--- src/rtl/fetch_pkg.sv ---
// Shared types and constants for the instruction-fetch front end.
package fetch_pkg;

  typedef enum logic [1:0] {
    BOOT  = 2'd0,
    RUN   = 2'd1,
    DRAIN = 2'd2
  } fetch_state_t;

  localparam logic [31:0] NOP_INSTR_DEFAULT = 32'h0000_0000;
  localparam logic [31:0] RESET_PC_DEFAULT  = 32'h0000_0000;
  localparam logic [31:0] PC_STEP           = 32'd4;

  typedef struct packed {
    logic [31:0] pc;
    logic [31:0] instr;
  } fetch_entry_t;

  function automatic logic [31:0] word_align(input logic [31:0] addr);
    return {addr[31:2], 2'b00};
  endfunction

endpackage

--- src/rtl/fetch_buffer.sv ---
// Two-entry shift FIFO; the head slot is always a register and reads EMPTY_ENTRY when empty.
module fetch_buffer
  import fetch_pkg::*;
#(
  parameter fetch_entry_t EMPTY_ENTRY = '0
) (
  input  logic         clk,
  input  logic         rst_n,
  input  logic         push_i,
  input  fetch_entry_t push_data_i,
  input  logic         pop_i,
  input  logic         flush_i,
  output logic         full_o,
  output logic         empty_o,
  output logic [1:0]   count_o,
  output fetch_entry_t head_o
);

  fetch_entry_t slot0_q, slot0_d;
  fetch_entry_t slot1_q, slot1_d;
  logic [1:0]   count_q, count_d;
  logic         do_pop_s;
  logic         do_push_s;

  // Next-state logic; a push into a full buffer without a pop is dropped.
  always_comb begin
    slot0_d   = slot0_q;
    slot1_d   = slot1_q;
    count_d   = count_q;
    do_pop_s  = pop_i && (count_q != 2'd0);
    do_push_s = push_i && ((count_q != 2'd2) || do_pop_s);
    if (flush_i) begin
      slot0_d = EMPTY_ENTRY;
      slot1_d = EMPTY_ENTRY;
      count_d = 2'd0;
    end else begin
      case ({do_push_s, do_pop_s})
        2'b10: begin
          if (count_q == 2'd0) begin
            slot0_d = push_data_i;
          end else begin
            slot1_d = push_data_i;
          end
          count_d = count_q + 2'd1;
        end
        2'b01: begin
          slot0_d = (count_q == 2'd2) ? slot1_q : EMPTY_ENTRY;
          slot1_d = EMPTY_ENTRY;
          count_d = count_q - 2'd1;
        end
        2'b11: begin
          if (count_q == 2'd2) begin
            slot0_d = slot1_q;
            slot1_d = push_data_i;
          end else begin
            slot0_d = push_data_i;
          end
        end
        default: begin
          count_d = count_q;
        end
      endcase
    end
  end

  // State registers.
  always_ff @(posedge clk or negedge rst_n) begin
    if (!rst_n) begin
      slot0_q <= EMPTY_ENTRY;
      slot1_q <= EMPTY_ENTRY;
      count_q <= 2'd0;
    end else begin
      slot0_q <= slot0_d;
      slot1_q <= slot1_d;
      count_q <= count_d;
    end
  end

  assign full_o  = (count_q == 2'd2);
  assign empty_o = (count_q == 2'd0);
  assign count_o = count_q;
  assign head_o  = slot0_q;

endmodule

--- src/rtl/fetch_unit.sv ---
// Fetch front end: owns the PC, keeps one memory request in flight and feeds decode
// through a two-entry buffer; redirects flush speculative state.
module fetch_unit
  import fetch_pkg::*;
#(
  parameter logic [31:0] RESET_PC  = RESET_PC_DEFAULT,
  parameter logic [31:0] NOP_INSTR = NOP_INSTR_DEFAULT
) (
  input  logic        clk,
  input  logic        rst_n,
  output logic        imem_req,
  output logic [31:0] imem_addr,
  input  logic        imem_rvalid,
  input  logic [31:0] imem_rdata,
  input  logic        redirect_valid,
  input  logic [31:0] redirect_pc,
  input  logic        id_ready,
  output logic        instr_valid,
  output logic [31:0] instr_out,
  output logic [31:0] pc_out
);

  localparam fetch_entry_t EMPTY_ENTRY = '{pc: 32'h0000_0000, instr: NOP_INSTR};

  fetch_state_t state_q;
  logic [31:0]  pc_q;
  logic [31:0]  req_pc_q;
  logic         outstanding_q;

  logic         active_s;
  logic         pop_s;
  logic         push_s;
  logic         flush_s;
  logic         issue_s;
  logic [2:0]   level_s;
  logic [1:0]   buf_count_s;
  logic         buf_full_s;
  logic         buf_empty_s;
  fetch_entry_t buf_head_s;
  fetch_entry_t push_data_s;

  assign active_s    = (state_q != BOOT);
  assign pop_s       = instr_valid && id_ready && !redirect_valid;
  assign push_s      = (state_q == RUN) && imem_rvalid && !redirect_valid;
  assign flush_s     = active_s && redirect_valid;
  assign push_data_s = '{pc: req_pc_q, instr: imem_rdata};

  // Buffer occupancy after this edge, assuming the returning word is kept.
  assign level_s = {1'b0, buf_count_s} + {2'b00, imem_rvalid} - {2'b00, pop_s};
  assign issue_s = active_s && !redirect_valid && (!outstanding_q || imem_rvalid) &&
                   (level_s < 3'd2);

  // Control FSM, PC and in-flight request tracking.
  always_ff @(posedge clk or negedge rst_n) begin
    if (!rst_n) begin
      state_q       <= BOOT;
      pc_q          <= RESET_PC;
      req_pc_q      <= 32'h0000_0000;
      outstanding_q <= 1'b0;
    end else begin
      case (state_q)
        BOOT: begin
          state_q <= RUN;
        end
        RUN, DRAIN: begin
          if (redirect_valid) begin
            pc_q          <= word_align(redirect_pc);
            outstanding_q <= outstanding_q && !imem_rvalid;
            state_q       <= (outstanding_q && !imem_rvalid) ? DRAIN : RUN;
          end else begin
            if (issue_s) begin
              req_pc_q      <= pc_q;
              pc_q          <= pc_q + PC_STEP;
              outstanding_q <= 1'b1;
            end else if (imem_rvalid) begin
              outstanding_q <= 1'b0;
            end
            // The stale word returning in DRAIN was dropped; normal fetch resumes.
            if ((state_q == DRAIN) && imem_rvalid) begin
              state_q <= RUN;
            end
          end
        end
        default: begin
          state_q <= BOOT;
        end
      endcase
    end
  end

  fetch_buffer #(
    .EMPTY_ENTRY(EMPTY_ENTRY)
  ) u_buffer (
    .clk        (clk),
    .rst_n      (rst_n),
    .push_i     (push_s),
    .push_data_i(push_data_s),
    .pop_i      (pop_s),
    .flush_i    (flush_s),
    .full_o     (buf_full_s),
    .empty_o    (buf_empty_s),
    .count_o    (buf_count_s),
    .head_o     (buf_head_s)
  );

  assign imem_req    = issue_s;
  assign imem_addr   = pc_q;
  assign instr_valid = !buf_empty_s;
  assign instr_out   = buf_head_s.instr;
  assign pc_out      = buf_head_s.pc;

endmodule

--- config.mk ---
export PLATFORM = asap7
export DESIGN_NAME = fetch_unit
export DESIGN_NICKNAME = d
export VERILOG_FILES = /design/src/rtl/fetch_pkg.sv /design/src/rtl/fetch_buffer.sv /design/src/rtl/fetch_unit.sv
export SDC_FILE = /design/constraint.sdc
export NUM_CORES = 1
export LEC_CHECK = 0
export BUFFER_PORTS_ARGS = -buffer_cell BUFx2_ASAP7_75t_R
export CAP_MARGIN = 20
export CORE_UTILIZATION = 45
export CORNER = TC
export CTS_CLUSTER_SIZE = 14
export DETAILED_ROUTE_END_ITERATION = 10
export GPL_TIMING_DRIVEN = 0
export PLACE_DENSITY = 0.67
export SLEW_MARGIN = 20
export SYNTH_ARGS = -nofsm -noshare
export SYNTH_HDL_FRONTEND = slang
export SYNTH_HIERARCHICAL = 1
export SYNTH_MINIMUM_KEEP_SIZE = 0
export SYNTH_SLANG_ARGS = --single-unit
--- constraint.sdc ---
# times in ps, capacitances in fF
create_clock -name clk -period 785 [get_ports clk]
set_input_delay 78.5 -clock clk [delete_from_list [all_inputs] [get_ports clk]]
set_output_delay 78.5 -clock clk [all_outputs]
set_load 1 [all_outputs]
==> results of run 1 <==
-- flip-flops by register name, summed over array words and instances (netlist names) --
name,flops
outstanding_q,1
state_q,2
u_buffer/slot1_q,64
u_buffer/count_o,2
imem_addr,30
req_pc_q,30
u_buffer/head_o,64
-- cells in the mapped netlist (2+ instances only) --
cell type / n / area [µm²]
AND4x1_ASAP7_75t_R: 3 / 0.3062
AO22x1_ASAP7_75t_R: 22 / 2.887
AO22x2_ASAP7_75t_R: 120 / 17.50
OR2x2_ASAP7_75t_R: 8 / 0.6998
BUFx3_ASAP7_75t_R: 23 / 2.012
NOR2x1_ASAP7_75t_R: 13 / 1.137
TIEHIx1_ASAP7_75t_R: 2 / 0.08748
OA22x2_ASAP7_75t_R: 5 / 0.7290
OAI22x1_ASAP7_75t_R: 3 / 0.4374
INVx1_ASAP7_75t_R: 201 / 8.792
OR4x1_ASAP7_75t_R: 9 / 0.9185
OA21x2_ASAP7_75t_R: 44 / 4.491
OAI21x1_ASAP7_75t_R: 9 / 1.050
BUFx6f_ASAP7_75t_R: 12 / 1.750
OA211x2_ASAP7_75t_R: 3 / 0.3499
OR3x1_ASAP7_75t_R: 14 / 1.225
BUFx2_ASAP7_75t_R: 60 / 4.374
OR5x1_ASAP7_75t_R: 4 / 0.4666
AO221x1_ASAP7_75t_R: 64 / 9.331
AO32x1_ASAP7_75t_R: 11 / 1.283
AND2x2_ASAP7_75t_R: 72 / 6.299
AO21x1_ASAP7_75t_R: 31 / 2.712
OR4x2_ASAP7_75t_R: 3 / 0.3499
NAND2x1_ASAP7_75t_R: 42 / 3.674
AOI21x1_ASAP7_75t_R: 12 / 1.400
AND3x1_ASAP7_75t_R: 69 / 6.036
AO31x2_ASAP7_75t_R: 2 / 0.4666
DFFASRHQNx1_ASAP7_75t_R: 193 / 73.16
AOI22x1_ASAP7_75t_R: 5 / 0.7290
-- through the flow --
stage               instances  setup slack [ps]  area, µm²  utilization, %
floorplan                1273             377.5      165.6               -
global placement         1570             301.0      181.3           53.00
detailed placement       1572             297.3      182.3           53.29
CTS                      1604             365.6      187.3           54.75
global route             1604             353.0      187.3           54.75
finish                   1604             367.3      187.3           54.75
-- worst max-delay path, delay by kind of cell, from the launching register on --
kind,cells,cell delay [ps]
flops,1,61
simple gates,4,132
buf+inv,2,54
-- routing by layer --
layer | share of wire (%) | global-route usage, % | vias up | wire [µm]
M1 | - | - | 4269 | -
M2 | 41 | 24.58 | 6532 | 1445
M3 | 48 | 19.33 | 681 | 1699
M4 | 8.9 | 2.416 | 86 | 314
M5 | 2.4 | 2.262 | 0 | 84
M6 | 0 | 0 | 0 | 0
M7 | 0 | 0 | - | 0
-- path summary, 6_finish.rpt --
kind | to | cells past startpoint | slack (ps) | start
setup / recovery | imem_req | 6 | 367 | u_buffer/count_o[0]
min in group asynchronous | u_buffer/head_o[0] | 2 | 13 | rst_n
max in group asynchronous | imem_addr[6] | 3 | 655 | rst_n
hold / removal | imem_addr[18] | 3 | 7 | redirect_pc[18]
hold reg to reg | req_pc_q[2] | 1 | 59 | req_pc_q[2]
setup reg to reg | req_pc_q[5] | 9 | 405 | u_buffer/count_o[0]
-- power breakdown --
| group | switching, mW | internal (mW) | total (mW) |
|---|---|---|---|
| clock | 0.111 | 0.104 | 0.215 |
| sequential | 0.0587 | 0.408 | 0.467 |
| combinational | 0.330 | 0.312 | 0.642 |
| total | 0.499 | 0.824 | 1.32 |
-- kinds of logic (layout without fill, tap and decap cells) --
kind of cell	count (synthesis)	in the layout	synth area share, %
simple gates	244	244	14.22
compound gates	333	333	27.80
xor+xnor	3	3	0.3252
buf+inv	299	494	10.95
other cells	3	201	0.08362
flops	193	193	46.62
-- area by class of cell --
cell class / count / area [µm²] / share of cell area, %
Clock inverter: 11 / 1.210 / 0.6462
Multi-Input combinational cell: 580 / 66.44 / 35.48
Clock buffer: 20 / 3.718 / 1.985
Tap cell: 136 / 3.966 / 2.118
Sequential cell: 193 / 73.16 / 39.07
Timing Repair Buffer: 164 / 12.79 / 6.828
Tie cell: 201 / 8.792 / 4.695
Inverter: 203 / 8.938 / 4.773
Buffer: 96 / 8.252 / 4.407
==> metrics list, run 1 <==
* Run status: completed
* Crit share post-route: 53.22%
- First-pass GRT wire length: 5.412 mm
- Static timing analysis puts the maximum clock frequency at 2394 MHz.
* Clock Tree Buf Depth: 2
- Measured along the x axis, the die boundary spans 20.67 µm.
- Final Slew Violations: 0
- CP Capture Type: output pin
- Distinct cell type count after synthesis: 45
- Fraction of final layout cells with drive strength greater than 1: 38.01%
* Proportion of synthesized chip area in sequential cells: 46.62%
- The H-tree was split into 4 levels.
* Power per standard cell area: 7068 nW/µm²
- Hold Violations, Final: 0
* Cts bufs inserted: 17
* Worst clock skew on the final layout: 7.267 ps
* Number of max-capacitance violations reported: 0
- For the worst-skew pair, the clock arrives at the later sink with an insertion delay of 88 ps.
- After routing, the total negative slack on setup checks comes to 0 ps.
- Counting every instance in the synthesized netlist gives 1075.
* Quantity of gates resized following cts: 0
- The library cell used most frequently in the layout, excluding fill and tap cells, is BUFx2_ASAP7_75t_R.
- Hold buffer count at CTS: 1
* Post-DRT Antenna Nets: 0
- The initial utilization of the core area, before any placement, comes to 45.88%.
- Clock tree root driver cell: BUFx4_ASAP7_75t_R
- Fraction of registers with async set/reset: 100.0%
- At the end of the flow, the number of nets in the layout was 1525.
* Total power draw: 1.324 mW
* Rows: 68
- Once detailed placement completed, the half-perimeter wirelength came to 2.604 mm.
- Largest fanout of any net on the critical path: 9
* Post-synthesis register bit count: 193
- The critical path goes through BUFx6f > AND2x4 > OR2x2 > OR5x1 > AND5x1 > BUFx2.
- At the pin with the least slew margin, the transition time is 138.8 ps.
* Number of iterations in the first detailed-routing pass: 4
- Startpoint type of the worst setup path: flip-flop
- Entering global routing, the biggest net connects 84 pins.
* FILL cells: 1814
- Clock-pin slew was measured on the worst setup and hold paths at 21 ps.
* Post-detailed-route DRC marker count: 0
* Setup bufs post-CTS: 0
* Netlist Area Pre-Place: 156.9 µm²
- Clock period minus final worst setup slack: 417.7 ps
- Top flip-flop cell by instance count after synthesis: DFFASRHQNx1_ASAP7_75t_R
* P_leak: 128.1 nW
- # setup viols final: 0
- In the layout the commonest cells are BUFx2_ASAP7_75t_R, INVx1_ASAP7_75t_R, DFFASRHQNx1_ASAP7_75t_R, TIEHIx1_ASAP7_75t_R, AO22x2_ASAP7_75t_R.
* Drt total wl: 3.543 mm
- TritonCTS built the clock tree.
- Routed vias/inst: 7.212
- Hold_ws: 7.440 ps
- Largest vdd supply drop: 1987 µV
* Count of yosys warnings during synthesis: 33
- The average instance in the mapped netlist occupies 0.1460 µm².
- GPL Wtd Cong: 0.5702
- Vertical extent of the die: 20.67 µm
- Class of the tightest hold or removal check: in -> reg
- Antenna cell count: 0
* Endpoint arrival time on the critical path: 339 ps
- Required time worst endpoint: 707 ps
* Area of the die: 427.4 µm²
* Total number of vias: 11568
* Core footprint: 342.0 µm²
- The area growth from synthesis to layout is 19.33%.
- The largest individual stage delay along the critical path comes from the cell DFFASRHQNx1_ASAP7_75t_R.
- In this run the count of I/O pins placed on the die edge is 167.
- Clk sink count: 193
* Stage delay of the slowest cell on the critical path: 61 ps
- # port buffers: 161
* Relative slew margins: 56.61%
- Number of DRC markers in iteration 0: 337
* Vias in the first global route: 10157
* Routed length per instance: 2.209 µm
- Setup repair after global routing left no endpoint under its margin.
- The critical path is of the reg -> out type.
* Congestion Overflow GR: 0
* Combined global-route utilization of all metal layers: 9.890%
Power figures use the tool's default switching activity.
==> run 2, diff against run 1 <==
- clock period: 785 -> 410 ps (I/O delays scaled with it)
==> metrics list, run 2 (synthesis gave the netlist of run 1 again) <==
* Run status: completed
- The number of sinks on the clock net was 193 (unchanged).
- Total power draw: 2.553 mW (+93%)
* Share of the core filled with cells in the final layout: 56.96% (+2.2 points)
- # setup viols final: 0 (unchanged)
- Critical path, cell by cell: BUFx6f > AND2x4 > OR2x2 > OR5x1 > AND5x1 > BUFx2
- P_leak: 135.2 nW (+5.5%)
- Required time worst endpoint: 369 ps (-338 ps)
- Place WS: -40.19 ps (-337.5 ps)
- Clock tree root driver cell: BUFx4_ASAP7_75t_R
- The worst setup path is launched from a flip-flop.
- The fraction of final layout cells with drive strength greater than 1 came to 42.11% (+4.1 points).
* Routed vias/inst: 7.057 (-2.1%)
- TritonCTS built the clock tree.
* Cts bufs inserted: 17 (unchanged)
- # port buffers: 161 (unchanged)
- Worst clock skew on the final layout: 7.422 ps (+0.1550 ps)
- Endpoint arrival time on the critical path: 341 ps (+2 ps)
- The register-to-register path setup slack came to 30 ps (-375 ps).
- The number of DRC markers after the initial detailed-route iteration came to 279 (-17%).
* Capture point of the worst reg-to-reg path: req_pc_q[6]
* Area of the die: 427.4 µm² (unchanged)
- Capturing element of the worst setup path: imem_req
- The largest net degree at the start of global routing came to 84 (unchanged).
- Hold_ws: 4.514 ps (-2.926 ps)
* Final Slew Violations: 0 (unchanged)
* Vias in the first global route: 10687 (+5.2%)
- The relative max-transition margin is 37.85% (-19 points).
* Crit share post-route: 93.24%
- Tracing the worst setup path back leads to its startpoint at u_buffer/count_o[0].
* GPL Wtd Cong: 0.5702 (unchanged)
- The logic depth of the worst register-to-register path came to 9 (unchanged).
- The final worst setup slack is 27.70 ps (-339.6 ps).
- Leaving out fill and tap cells, the most frequent cell in the layout is BUFx2_ASAP7_75t_R.
- Largest fanout of any net on the critical path: 9 (unchanged)
* Hold Violations, Final: 0 (unchanged)
* Worst Setup Path Type: reg -> out
* Total number of vias: 12054 (+4.2%)
- The antenna diode instance count came to 0 (unchanged).
* Worst skew pair latency: 89 ps (about the same)
- Quantity of gates resized following cts: 0 (unchanged)
- Rows: 68 (unchanged)
- Number of max-capacitance violations reported: 0 (unchanged)
- The total placed cells including tap cells is 1572 (unchanged).
- Routed length per instance: 2.126 µm (-3.7%)
- Core footprint: 342.0 µm² (unchanged)
- The worst hold path stage count is 5 (+2).
- The number of detailed-route iterations in the first pass is 4 (unchanged).
* Clock Tree Buf Depth: 2 (unchanged)
- Relative to the synthesized area, the layout overhead comes to 24.17%.
- Vertical extent of the die: 20.67 µm (unchanged)
* Worst-Margin Slew: 198.9 ps (+60.03 ps)
- The sum of routed wire length over all layers is 3.632 mm (+2.5%).
- Largest vdd supply drop: 3691 µV (+86%)
* Count of H-tree levels built during CTS: 4 (unchanged)
* Class of the tightest hold or removal check: in -> reg
- The worst path in the final design needs a cycle of 382.3 ps, including I/O delays and setup.
- Combined global-route utilization of all metal layers: 10.20% (+0.31 points)
* Stage delay of the slowest cell on the critical path: 61 ps (about the same)
- The post-layout instance count excluding filler cells is 1708 (+6.5%).
* Post-DRT Antenna Nets: 0 (unchanged)
- For this design, the slowest cell found on the critical path is DFFASRHQNx1_ASAP7_75t_R.
* FILL cells: 1806 (-0.44%)
- Number of nets in the layout: 1629 (+6.8%)
- Die Wd: 20.67 µm (unchanged)
* Setup bufs post-CTS: 0 (unchanged)
- Starting utilization of the core area: 45.88% (unchanged)
- Congestion Overflow GR: 0 (unchanged)
- Derived from the worst setup path, the maximum achievable clock frequency is 2616 MHz.
* I/O pin total: 167 (unchanged)
- The worst setup path is captured at an output pin.
- In the layout the commonest cells are BUFx2_ASAP7_75t_R, INVx1_ASAP7_75t_R, DFFASRHQNx1_ASAP7_75t_R, TIEHIx1_ASAP7_75t_R, AO22x2_ASAP7_75t_R.
* Power per standard cell area: 13100 nW/µm² (+85%)
- The wire length of the first global-routing pass is 5.617 mm (+3.8%).
- The worst register-to-register path begins at u_buffer/count_o[0].
- Setup repair after global routing left no endpoint under its margin.
- The detailed placement HPWL is 2.604 mm (unchanged).
- The clock transition at the registers of the reported paths is 20 ps (about the same).
- Post-detailed-route DRC marker count: 0 (unchanged)
run 2: cell types whose count changed in the layout (fill, tap and decap cells not counted):
cell               delta
BUFx2_ASAP7_75t_R   +104
run 2: area by class of cell:
cell class	instances	area (µm²)	share of cell area, %
Tap cell	136	3.966	2.035
Clock inverter	11	1.210	0.6211
Multi-Input combinational cell	580	66.44	34.10
Sequential cell	193	73.16	37.55
Tie cell	201	8.792	4.512
Clock buffer	20	3.718	1.908
Buffer	96	8.252	4.235
Timing Repair Buffer	268	20.37	10.45
Inverter	203	8.938	4.587
run 2: metal layers:
metal / track usage [%] / routed length [µm]
M2: 25.21 / 1452
M3: 20.26 / 1759
M7: 0 / 0
M5: 2.244 / 81
M6: 0 / 0
M4: 2.316 / 338
run 2: stage by stage:
stage          setup TNS (ps)  cell area, µm²
6_report                    0           194.8
3_3_place_gp            -3763           181.3
5_1_grt                     0           194.8
4_1_cts                     0           194.7
2_1_floorplan               0           165.6
3_5_place_dp            -4293           182.3
run 2: power breakdown:
| part | internal (mW) | switching (mW) | total [mW] |
|---|---|---|---|
| clock network | 0.199 | 0.213 | 0.412 |
| logic | 0.609 | 0.636 | 1.25 |
| registers | 0.782 | 0.113 | 0.895 |
run 2: critical path, delay by kind of cell (launching register included):
| kind | cells | cell delay, ps |
|---|---|---|
| flops | 1 | 61 |
| simple gates | 4 | 133 |
| buf+inv | 2 | 54 |
run 2: repair_timing:
action,CTS,global route
hold buffers,103,2
endpoints found under the hold margin,140,2
setup endpoints to repair,0,0
run 2: worst min path at each step:
stage | from | endpoint
floorplan | rst_n | imem_addr[10]
global placement | req_pc_q[2] | req_pc_q[2]
detailed placement | rst_n | u_buffer/slot1_q[2]
CTS | redirect_pc[24] | imem_addr[24]
global route | redirect_pc[17] | imem_addr[17]
finish | redirect_pc[17] | imem_addr[17]
==> run 3, diff against run 2 <==
- PLACE_DENSITY: 0.67 -> 0.76
==> metrics list, run 3 (synthesis gave the netlist of run 1 again) <==
- The reported max-cap violation count was 0 (unchanged).
- STA classifies the critical path endpoint as a flip-flop.
- Antenna cell count: 0 (unchanged)
- The detailed placement HPWL was 2.590 mm (-0.54%).
- The overall overflow remaining after global route came to 0 (unchanged).
- TritonCTS built the clock tree.
- Vias in the first global route: 10924 (+2.2%)
* Run status: completed
* Clock tree root driver cell: BUFx4_ASAP7_75t_R
- Drt total wl: 3.617 mm (-0.41%)
- The global placement routability congestion was 0.5490 (-3.7%).
- Relative slew margins: 32.50% (-5.4 points)
- The number of detailed-route iterations in the first pass came to 4 (unchanged).
- Relative to the synthesized area, the layout overhead comes to 24.38%.
- Worst skew pair latency: 89 ps (about the same)
- Count of H-tree levels built during CTS: 4 (unchanged)
- P_leak: 135.3 nW (about the same)
* Slowest-stage cell, CP: DFFASRHQNx1_ASAP7_75t_R
- The kind of cell with the highest combined delay along the critical path is simple AND/OR/NAND/NOR gates.
- Clock period minus final worst setup slack: 381.5 ps (-0.7618 ps)
- The slew of the pin with the lowest slew margin was 216.0 ps (+17.14 ps).
- Post-DRT Antenna Nets: 0 (unchanged)
* I/O pin total: 167 (unchanged)
* Setup bufs post-CTS: 0 (unchanged)
- # port buffers: 161 (unchanged)
* Top library cells by usage in the layout, fill and taps aside: BUFx2_ASAP7_75t_R, INVx1_ASAP7_75t_R, DFFASRHQNx1_ASAP7_75t_R, TIEHIx1_ASAP7_75t_R, AO22x2_ASAP7_75t_R
- Worst clock skew on the final layout: 6.823 ps (-0.5990 ps)
- Quantity of gates resized following cts: 0 (unchanged)
* Fraction of final layout cells with drive strength greater than 1: 42.19% (+0.074 points)
- Top Usage Layer GRT: M2
* Die Wd: 20.67 µm (unchanged)
- Cts bufs inserted: 17 (unchanged)
* Number of cells after detailed placement: 1572 (unchanged)
- Core footprint: 342.0 µm² (unchanged)
- Post-detailed-route DRC marker count: 0 (unchanged)
- Largest net degree at the start of global routing: 79 (-6.0%)
- Clock-pin slew of the registers on the worst-case setup and hold paths: 20 ps (about the same)
* Total number of vias: 12097 (+0.36%)
* FILL cells: 1790 (-0.89%)
- Walking the worst path, the cells encountered are OR5x2 > OR3x1 > BUFx6f > OR2x2 > BUFx6f > OR5x1 > OA21x2 > OAI22x1.
- Power per standard cell area: 13110 nW/µm² (about the same)
* Largest fanout of any net on the critical path: 10 (+1)
- Setup repair after global routing left no endpoint under its margin.
- The height of the die is 20.67 µm (unchanged).
- Startpoint type of the worst setup path: flip-flop
* Final Slew Violations: 0 (unchanged)
- Leaving out fill and tap cells, the most frequent cell in the layout is BUFx2_ASAP7_75t_R.
- The period utilization is 93.06% (-0.19 points).
* Number of DRC markers in iteration 0: 348 (+25%)
- The global routing usage on M2 came to 23.98% (-1.2 points).
* Starting utilization of the core area: 45.88% (unchanged)
* Endpoint arrival time on the critical path: 446 ps (+105 ps)
- Total power draw: 2.558 mW (+0.18%)
- Combined global-route utilization of all metal layers: 10.14% (-0.064 points)
- The average detailed-routed wire length per instance is 2.115 µm (-0.53%).
- Worst Setup Path Type: reg -> reg
- Buffer and inverter count on the worst path: 2 (unchanged)
- Rows: 68 (unchanged)
* Required time worst endpoint: 474 ps (+105 ps)
- The area of the die is 427.4 µm² (unchanged).
- The fraction of M3 tracks used by global routing is 20.58% (+0.33 points).
- First-pass GRT wire length: 5.636 mm (+0.34%)
* Slack of the critical path: 28.46 ps (+0.7618 ps)
- # setup viols final: 0 (unchanged)
* Stage delay of the slowest cell on the critical path: 82 ps (+21 ps)
* Routed vias/inst: 7.074 (+0.24%)
- Most common cell on crit path: BUFx6f_ASAP7_75t_R
* Global-route track usage on M4: 2.778% (+0.46 points)
* Non-filler instance count after layout: 1710 (+0.12%)
* Class of the tightest hold or removal check: in -> reg
* Clock Tree Buf Depth: 2 (unchanged)
* Number of nets in the layout: 1630 (+0.061%)
* Largest vdd supply drop: 4174 µV (+13%)
- The achievable frequency is 2621 MHz (+0.20%).
* Clk sink count: 193 (unchanged)
- Place WS: -36.34 ps (+3.846 ps)
* Hold Violations, Final: 0 (unchanged)
## run 3: cell types whose count changed in the layout (fill, tap and decap cells not counted)
| cell | before | now |
|---|---|---|
| BUFx2_ASAP7_75t_R | 327 | 330 |
| INVx4_ASAP7_75t_R | 7 | 4 |
| INVx5_ASAP7_75t_R | 0 | 3 |
| CKINVDCx5p33_ASAP7_75t_R | 0 | 2 |
| BUFx10_ASAP7_75t_R | 17 | 16 |
| BUFx8_ASAP7_75t_R | 1 | 2 |
| CKINVDCx6p67_ASAP7_75t_R | 1 | 0 |
| INVx3_ASAP7_75t_R | 3 | 2 |
| INVx6_ASAP7_75t_R | 1 | 0 |
## run 3: per-layer routing
layer | part of all wire (%) | routed length, µm
M2 | 38 | 1361
M3 | 50 | 1811
M4 | 10 | 361
M5 | 2.3 | 83
M6 | 0 | 0
M7 | 0 | 0
## run 3: worst min-delay path: cells and delay by family
family	cells	cell delay (ps)
buf+inv	3	49
compound gates	2	17
## run 3: repair_timing
| action | CTS | global route |
|---|---|---|
| setup endpoints to repair | 0 | 0 |
| hold buffers | 103 | 3 |
| endpoints found under the hold margin | 142 | 3 |
## run 3: final cells by class
type                    instances  area (µm²)  area share, %
flip-flops and latches        193       73.16          37.48
multi-input cells             580       66.44          34.04
repair buffers                269       20.44          10.47
inverters                     203       8.938          4.579
tie cells                     201       8.792          4.504
plain buffers                  96       8.252          4.228
well taps                     136       3.966          2.032
clock buffers                  22       3.835          1.965
clock inverters                10       1.356         0.6947
## run 3: worst paths after layout
kind / slack (ps) / depth (start not counted) / start / to
max: 28 / 8 / imem_addr[3] / imem_addr[31]
min in group asynchronous: 15 / 5 / rst_n / imem_addr[17]
min reg2reg: 62 / 1 / req_pc_q[2] / req_pc_q[2]
max in group asynchronous: 289 / 6 / rst_n / u_buffer/slot1_q[21]
max reg2reg: 28 / 8 / imem_addr[3] / imem_addr[31]
min: 3 / 5 / redirect_pc[18] / imem_addr[18]
## run 3: metrics by stage
| step | hold slack [ps] | setup TNS (ps) | util (%) | area (µm²) |
|---|---|---|---|---|
| finish | 2.770 | 0 | 57.06 | 195.2 |
| global route | 0.5240 | 0 | 57.06 | 195.2 |
| CTS | 0.4106 | 0 | 57.00 | 195.0 |
| detailed placement | 50.35 | -3711 | 53.29 | 182.3 |
| global placement | 62.77 | -3530 | 53.00 | 181.3 |
| floorplan | 19.84 | 0 | - | 165.6 |
## run 3: where the power goes
part	internal, mW	switching (mW)	total [mW]
combinational	0.610	0.639	1.25
sequential	0.782	0.112	0.894
clock	0.201	0.214	0.415
total	1.59	0.965	2.56
